<file path="config.mk">
export PLATFORM = ihp-sg13g2
export DESIGN_NAME = serial_alu
export DESIGN_NICKNAME = d
export VERILOG_FILES = /design/src/rtl/serial_alu.sv
export SDC_FILE = /design/constraint.sdc
export NUM_CORES = 1
export LEC_CHECK = 0
export BUFFER_PORTS_ARGS = -buffer_cell sg13g2_buf_2
export CAP_MARGIN = 30
export CORE_MARGIN = 30
export CORE_UTILIZATION = 40
export DETAILED_ROUTE_END_ITERATION = 7
export SLEW_MARGIN = 20
export SYNTH_ARGS = -nofsm -noshare
export SYNTH_HDL_FRONTEND = slang
export SYNTH_SLANG_ARGS = --single-unit
</file>
<file path="constraint.sdc">
create_clock -name clock -period 4.3 [get_ports clock]
set_clock_uncertainty 0.15 [all_clocks]
set_input_delay 0.645 -clock clock [delete_from_list [all_inputs] [get_ports clock]]
set_output_delay 0.645 -clock clock [all_outputs]
set_load 0.005 [all_outputs]
</file>
<file path="src/rtl/serial_alu.sv">
// Digit-serial ALU: arithmetic/logic ops walk one DIGIT-bit digit per cycle, shifts move up to DIGIT places per cycle.
// Define SERIAL_ALU_FLAGS_EN to add the flag_zero/flag_carry/flag_overflow outputs.
module serial_alu #(
  parameter int WIDTH = 16,
  parameter int DIGIT = 4
) (
  input  logic             clock,
  input  logic             reset,
  input  logic [3:0]       op,
  input  logic [WIDTH-1:0] alu_input1,
  input  logic [WIDTH-1:0] alu_input2,
  input  logic             in_valid,
  output logic             in_ready,
  output logic             out_valid,
  input  logic             out_ready,
  output logic [WIDTH-1:0] result
`ifdef SERIAL_ALU_FLAGS_EN
  ,
  output logic             flag_zero,
  output logic             flag_carry,
  output logic             flag_overflow
`endif
);

  localparam int NDIG = WIDTH / DIGIT;

  localparam logic [1:0] ST_IDLE = 2'd0;
  localparam logic [1:0] ST_RUN  = 2'd1;
  localparam logic [1:0] ST_DONE = 2'd2;

  localparam logic [3:0] OP_ADD   = 4'd0;
  localparam logic [3:0] OP_SUB   = 4'd1;
  localparam logic [3:0] OP_LUI   = 4'd2;
  localparam logic [3:0] OP_SLL   = 4'd3;
  localparam logic [3:0] OP_SRL   = 4'd4;
  localparam logic [3:0] OP_SRA   = 4'd5;
  localparam logic [3:0] OP_AUIPC = 4'd6;
  localparam logic [3:0] OP_SLT   = 4'd7;
  localparam logic [3:0] OP_SLTU  = 4'd8;
  localparam logic [3:0] OP_XOR   = 4'd9;
  localparam logic [3:0] OP_OR    = 4'd10;
  localparam logic [3:0] OP_AND   = 4'd11;

  if ((WIDTH % DIGIT) != 0) begin : g_bad_digit
    $error("serial_alu: WIDTH must be an integer multiple of DIGIT");
  end

  function automatic logic is_shift_op(input logic [3:0] o);
    return (o == OP_SLL) || (o == OP_SRL) || (o == OP_SRA);
  endfunction

  function automatic logic is_sub_op(input logic [3:0] o);
    return (o == OP_SUB) || (o == OP_SLT) || (o == OP_SLTU);
  endfunction

  function automatic logic is_digit_op(input logic [3:0] o);
    return (o == OP_ADD) || (o == OP_SUB) || (o == OP_AUIPC) || (o == OP_LUI) ||
           (o == OP_XOR) || (o == OP_OR) || (o == OP_AND) || (o == OP_SLT) || (o == OP_SLTU);
  endfunction

  logic [1:0]       state_q, state_d;
  logic [3:0]       op_q, op_d;
  logic [WIDTH-1:0] a_q, a_d;
  logic [WIDTH-1:0] b_q, b_d;
  logic [WIDTH-1:0] acc_q, acc_d;
  logic             carry_q, carry_d;
  logic [WIDTH-1:0] cnt_q, cnt_d;
  logic [WIDTH-1:0] result_q, result_d;

  logic [DIGIT-1:0] a_dig_s, b_dig_s, dig_s;
  logic [DIGIT:0]   sum_s;
  logic [WIDTH-1:0] digit_acc_s, shifted_s, step_s, final_s;
  logic             ovf_s, lt_signed_s, lt_unsigned_s, last_s;

  assign a_dig_s = a_q[DIGIT-1:0];
  assign b_dig_s = is_sub_op(op_q) ? ~b_q[DIGIT-1:0] : b_q[DIGIT-1:0];
  assign sum_s   = {1'b0, a_dig_s} + {1'b0, b_dig_s} + {{DIGIT{1'b0}}, carry_q};

  // Only meaningful on the top digit, where a_dig_s/b_dig_s hold the operand sign bits.
  assign ovf_s         = (a_dig_s[DIGIT-1] == b_dig_s[DIGIT-1]) && (sum_s[DIGIT-1] != a_dig_s[DIGIT-1]);
  assign lt_signed_s   = sum_s[DIGIT-1] ^ ovf_s;
  assign lt_unsigned_s = ~sum_s[DIGIT];

  assign digit_acc_s = (acc_q >> DIGIT) | (WIDTH'(dig_s) << (WIDTH - DIGIT));
  assign step_s      = (cnt_q > WIDTH'(DIGIT)) ? WIDTH'(DIGIT) : cnt_q;

  // Per-digit operation result.
  always_comb begin
    dig_s = sum_s[DIGIT-1:0];
    case (op_q)
      OP_XOR:  dig_s = a_dig_s ^ b_dig_s;
      OP_OR:   dig_s = a_dig_s | b_dig_s;
      OP_AND:  dig_s = a_dig_s & b_dig_s;
      OP_LUI:  dig_s = b_dig_s;
      default: dig_s = sum_s[DIGIT-1:0];
    endcase
  end

  // Partial shift of the accumulator by this cycle's step.
  always_comb begin
    shifted_s = acc_q;
    case (op_q)
      OP_SLL:  shifted_s = acc_q << step_s;
      OP_SRL:  shifted_s = acc_q >> step_s;
      OP_SRA:  shifted_s = $signed(acc_q) >>> step_s;
      default: shifted_s = acc_q;
    endcase
  end

  // Last-RUN-cycle detection and the value latched into result.
  always_comb begin
    last_s  = 1'b1;
    final_s = '0;
    if (is_shift_op(op_q)) begin
      last_s = (cnt_q <= WIDTH'(DIGIT));
    end else if (is_digit_op(op_q)) begin
      last_s = (cnt_q == '0);
    end else begin
      last_s = 1'b1;
    end
    case (op_q)
      OP_SLT:                  final_s = WIDTH'(lt_signed_s);
      OP_SLTU:                 final_s = WIDTH'(lt_unsigned_s);
      OP_SLL, OP_SRL, OP_SRA:  final_s = shifted_s;
      OP_ADD, OP_SUB, OP_AUIPC,
      OP_XOR, OP_OR, OP_AND,
      OP_LUI:                  final_s = digit_acc_s;
      default:                 final_s = '0;
    endcase
  end

  // Control FSM and datapath next state.
  always_comb begin
    state_d  = state_q;
    op_d     = op_q;
    a_d      = a_q;
    b_d      = b_q;
    acc_d    = acc_q;
    carry_d  = carry_q;
    cnt_d    = cnt_q;
    result_d = result_q;
    case (state_q)
      ST_IDLE: begin
        if (in_valid) begin
          state_d = ST_RUN;
          op_d    = op;
          a_d     = alu_input1;
          b_d     = alu_input2;
          carry_d = is_sub_op(op);
          if (is_shift_op(op)) begin
            acc_d = alu_input1;
            cnt_d = alu_input2 & WIDTH'(2 * WIDTH - 1);
          end else begin
            acc_d = '0;
            cnt_d = WIDTH'(NDIG - 1);
          end
        end else begin
          state_d = ST_IDLE;
        end
      end
      ST_RUN: begin
        if (is_shift_op(op_q)) begin
          acc_d = shifted_s;
          cnt_d = cnt_q - step_s;
        end else begin
          acc_d   = digit_acc_s;
          a_d     = a_q >> DIGIT;
          b_d     = b_q >> DIGIT;
          carry_d = sum_s[DIGIT];
          cnt_d   = cnt_q - WIDTH'(1);
        end
        if (last_s) begin
          state_d  = ST_DONE;
          result_d = final_s;
          carry_d  = 1'b0;
          cnt_d    = '0;
        end else begin
          state_d = ST_RUN;
        end
      end
      ST_DONE: begin
        if (out_ready) begin
          state_d = ST_IDLE;
        end else begin
          state_d = ST_DONE;
        end
      end
      default: state_d = ST_IDLE;
    endcase
  end

  // State registers.
  always_ff @(posedge clock or posedge reset) begin
    if (reset) begin
      state_q  <= ST_IDLE;
      op_q     <= 4'd0;
      a_q      <= '0;
      b_q      <= '0;
      acc_q    <= '0;
      carry_q  <= 1'b0;
      cnt_q    <= '0;
      result_q <= '0;
    end else begin
      state_q  <= state_d;
      op_q     <= op_d;
      a_q      <= a_d;
      b_q      <= b_d;
      acc_q    <= acc_d;
      carry_q  <= carry_d;
      cnt_q    <= cnt_d;
      result_q <= result_d;
    end
  end

  assign in_ready  = (state_q == ST_IDLE);
  assign out_valid = (state_q == ST_DONE);
  assign result    = result_q;

`ifdef SERIAL_ALU_FLAGS_EN
  logic fz_q, fc_q, fo_q;

  // Flags are captured together with result and held through DONE.
  always_ff @(posedge clock or posedge reset) begin
    if (reset) begin
      fz_q <= 1'b0;
      fc_q <= 1'b0;
      fo_q <= 1'b0;
    end else if ((state_q == ST_RUN) && last_s) begin
      fz_q <= (final_s == '0);
      fc_q <= ((op_q == OP_ADD) || (op_q == OP_AUIPC) || is_sub_op(op_q)) ? sum_s[DIGIT] : 1'b0;
      fo_q <= ((op_q == OP_ADD) || (op_q == OP_AUIPC) || (op_q == OP_SUB)) ? ovf_s : 1'b0;
    end else begin
      fz_q <= fz_q;
      fc_q <= fc_q;
      fo_q <= fo_q;
    end
  end

  assign flag_zero     = fz_q;
  assign flag_carry    = fc_q;
  assign flag_overflow = fo_q;
`endif

endmodule

</file>
==> reports/results.txt <==
The quantity of gates resized following cts came out at 0. The type of the most critical hold path was flop to flop. Metal3 wirelength from detailed routing: 13.3 mm. The checks that failed: fanout limit. The post-synthesis area per instance was 13.8 um^2. The synthesized netlist devotes 22.0% of its cell area to simple gates. Vertical die dimension: 231 um. The maximum number of pins on one net before global-route repair is 17, and the post-layout instance count excluding filler cells is 927. For this design the top-level I/O count stands at 58.

The XOR/XNOR share of the synthesized area was 2.37%. The clock buffer count from CTS was 17. TritonCTS built the clock tree. The logs give 0 for the count of max-cap constraint violations and 0 for the number of nets with antenna violations after routing. At the end of routability-driven placement, the weighted congestion stood at 0.525. Setup repair after global routing left no endpoint under its margin.

0 antenna diodes ended up in the layout. The hold violation total from the final report is 0. The final critical path takes up 55.0% of the cycle. The tools report the setup TNS after final layout as 0 ns. Among all cell types in the netlist, the one instantiated most often is a21oi_1. The number of global-route vias before repair was 6332. The logs give 43.2 mm for the wire length of the first global-routing pass and 0 for the number of endpoints failing setup at the final stage. The mux share of post-synthesis cell area is 5.54%. In this run the top signal layer used is Metal5.

The layout net count was 960. In the final layout, the multi-input gates occupy 6350 um^2. Fill cells in the final layout number 1838. After clock tree synthesis, the clock-pin slew on the worst setup and hold paths is 0.03 ns.

The count of pins over their slew limit was 0; the arrival time of the worst setup path was 2.40 ns. By instance count, the cell type seen most on the critical path is buf_1. The routed length on Metal2 was 13.1 mm; the fraction of layout cells with a size suffix above 1 was 10.1%. Sorting the synthesized cells by area gives the leading types as dfrbpq_1 37%, a21oi_1 8.3%, o21ai_1 7.5%. In this run the worst path has a maximum fanout of 8. The clock root buffer master was buf_8.

The number of max-fanout violations in the final report was 1; the highest attainable clock frequency was 423 MHz. Counting cells, the worst reg-to-reg path comes to 11. After synthesis, the netlist uses 35 different library cells. For this run, the slowest stage of the critical path takes 0.25 ns. In this run the critical register-to-register path is launched from op_q[0].

Dividing the detail-routed via count by the number of cells gives 6.89. The number of DRC markers in iteration 0 is 476. At the later pin of the worst-skew pair, clock insertion delay measures 0.31 ns. The wire length per cell came out at 30.1 um. The endpoint of the worst setup timing path was cnt_q[8]. Clock tree synthesis found a total of 87 sinks.

The number of nets handed over by synthesis was 887. For this run the aggregate overflow at the end of global routing stands at 0. Buffers added to address setup during post-CTS repair amount to 0. Measured against its own limit, the worst slew margin works out to 83.2%. The cell type of the slowest stage on the worst timing path was a21o_1. The number of antenna violations at the first check in global routing is 0. The routed wire length is 27.9 mm. The share of the synthesized area in the top cell type was 36.6%; the cell area after technology mapping was 11700 um^2. At the pin with the least slew margin, the transition time is 0.421 ns. Measured along the x axis, the die boundary spans 231 um. After detailed routing, the number of remaining DRC violations is 0. The logs give 0 for the number of buffers inserted by hold repair at cts and 4260 um^2 for the sequential cell area in the final layout. In this run the register-to-register setup slack is 1.93 ns. The die covers 53200 um^2. The critical path starts at op_q[0]. The final HPWL from detailed placement is 22.0 mm.

The tools report the reg-to-reg endpoint as cnt_q[8]. The logs give 1 for the count of yosys warnings during synthesis and 40.2% for the starting utilization of the core area. Leading register cell type out of synthesis: dfrbpq_1. The initialized floorplan defines 45 standard-cell rows. Summed over all instances, the cell type with the most area after synthesis is dfrbpq_1.

The tools report the cell count after placement as 901. For the first-pass detailed-route iteration total, the log shows 5. Ranked by instance count, the synthesized netlist is headed by 106 x a21oi_1, 96 x o21ai_1, 87 x dfrbpq_1.

STA classifies the critical path startpoint as a flop. After floorplanning, the core was sized to cover 29000 um^2. Across every metal layer, demand over resource in global routing totals 6.95%. In this run the tool buffered the top-level ports with 57 buffer cells. The area growth from synthesis to layout is 9.98%. The dominant combinational cell family by area after synthesis is compound AO/OA/AOI/OAI gates. The routed design could run at a clock period as short as 2.37 ns.

The clock tree synthesis step divided the H-tree into 4 levels. The run gives 2 as the number of buffers on the longest clock path. Traced cell by cell, the critical path runs through buf_1 -> nand3b_1 -> a21o_1 -> o21ai_1 -> a22oi_1 -> nand2_1 -> buf_1 -> buf_1 -> or2_1 -> nor3_1 -> a21o_1. The tap cell instance count came out at 0. The worst setup path is captured at a flop. The synthesized design contains 87 register bits. Across all layers, the routed design uses 6390 vias.

The run gives 847 as the cell count after synthesis. Of the synthesized area, sequential elements account for 36.6%. The critical path is of the flop to flop type.

The flow ran to the end, but the final reports show violations. For the Metal4 wire length, the log shows 1.31 mm. For the worst setup path, the data required time is 4.34 ns. The synthesized netlist devotes 24.6% of its cell area to compound gates.
[layout make-up]
type | count | share of cell area, %
sequential | 87 | 33.2
timing repair buffer | 142 | 8.85
clock inverter | 9 | 0.382
clock buffer | 17 | 5.85
inverter | 51 | 2.17
multi-input combinational | 621 | 49.5
[placed cells by master (no fill, tap or decap), drive strengths merged]
master,n
nand2b,12
nor3,23
or2,14
inv,60
mux4,6
a22oi,44
nand4,11
xnor2,17
o21ai,96
xor2,2
and3,3
buf,159
nor4,7
nor2b,21
a21oi,107
and2,32
dfrbpq,87
nor2,61
nand3,18
and4,2
mux2,23
nand2,73
nand3b,9
a21o,16
or4,1
a221oi,23
[state kept, by name (all words and copies together) (netlist names)]
name	flops
a_q	16
acc_q	16
b_q	16
cnt_q	16
result	16
op_q	4
state_q	2
carry_q	1
[per-stage QoR]
stage	cell area (um^2)	setup slack, ns	utilization (%)	hold WS [ns]
floorplan	11700	1.79	-	0.112
global placement	12000	1.99	41.5	0.120
detailed placement	12000	1.99	41.5	0.125
CTS	12800	1.97	44.2	0.133
global route	12800	1.69	44.2	0.146
finish	12800	1.93	44.2	0.128
[worst max-delay path: cells and delay by family, from the launching register on]
family	cells	cell delay, ns
flip-flops	1	0.24
AND/OR/NAND/NOR	4	0.51
AO/OA/AOI/OAI	4	0.73
buffers and inverters	3	0.62
[how the worst min path moves through the flow]
stage                     startpoint  endpoint  slack, ns  cells past startpoint
after detailed placement      b_q[5]    b_q[5]       0.12                      2
final                         b_q[5]    b_q[5]       0.13                      2
after global placement        b_q[5]    b_q[5]       0.12                      2
after global routing         b_q[10]   b_q[10]       0.15                      2
after floorplan              a_q[11]   a_q[11]       0.11                      2
after CTS                     b_q[5]    b_q[5]       0.13                      2
[per-layer routing]
| layer | track usage, % | vias to the layer above |
|---|---|---|
| Metal5 | 0 | - |
| Metal4 | 0 | 12 |
| Metal3 | 12.0 | 232 |
| Metal2 | 16.2 | 2967 |
| Metal1 | - | 3179 |
[cell families after synthesis]
logic type      Yosys count
compound gates          286
xor+xnor                 19
buf+inv                 139
flops                    87
mux                      29
simple gates            287
Power is not shown: default switching activity piles up to over one toggle a cycle in this logic, so the estimate is an artifact.
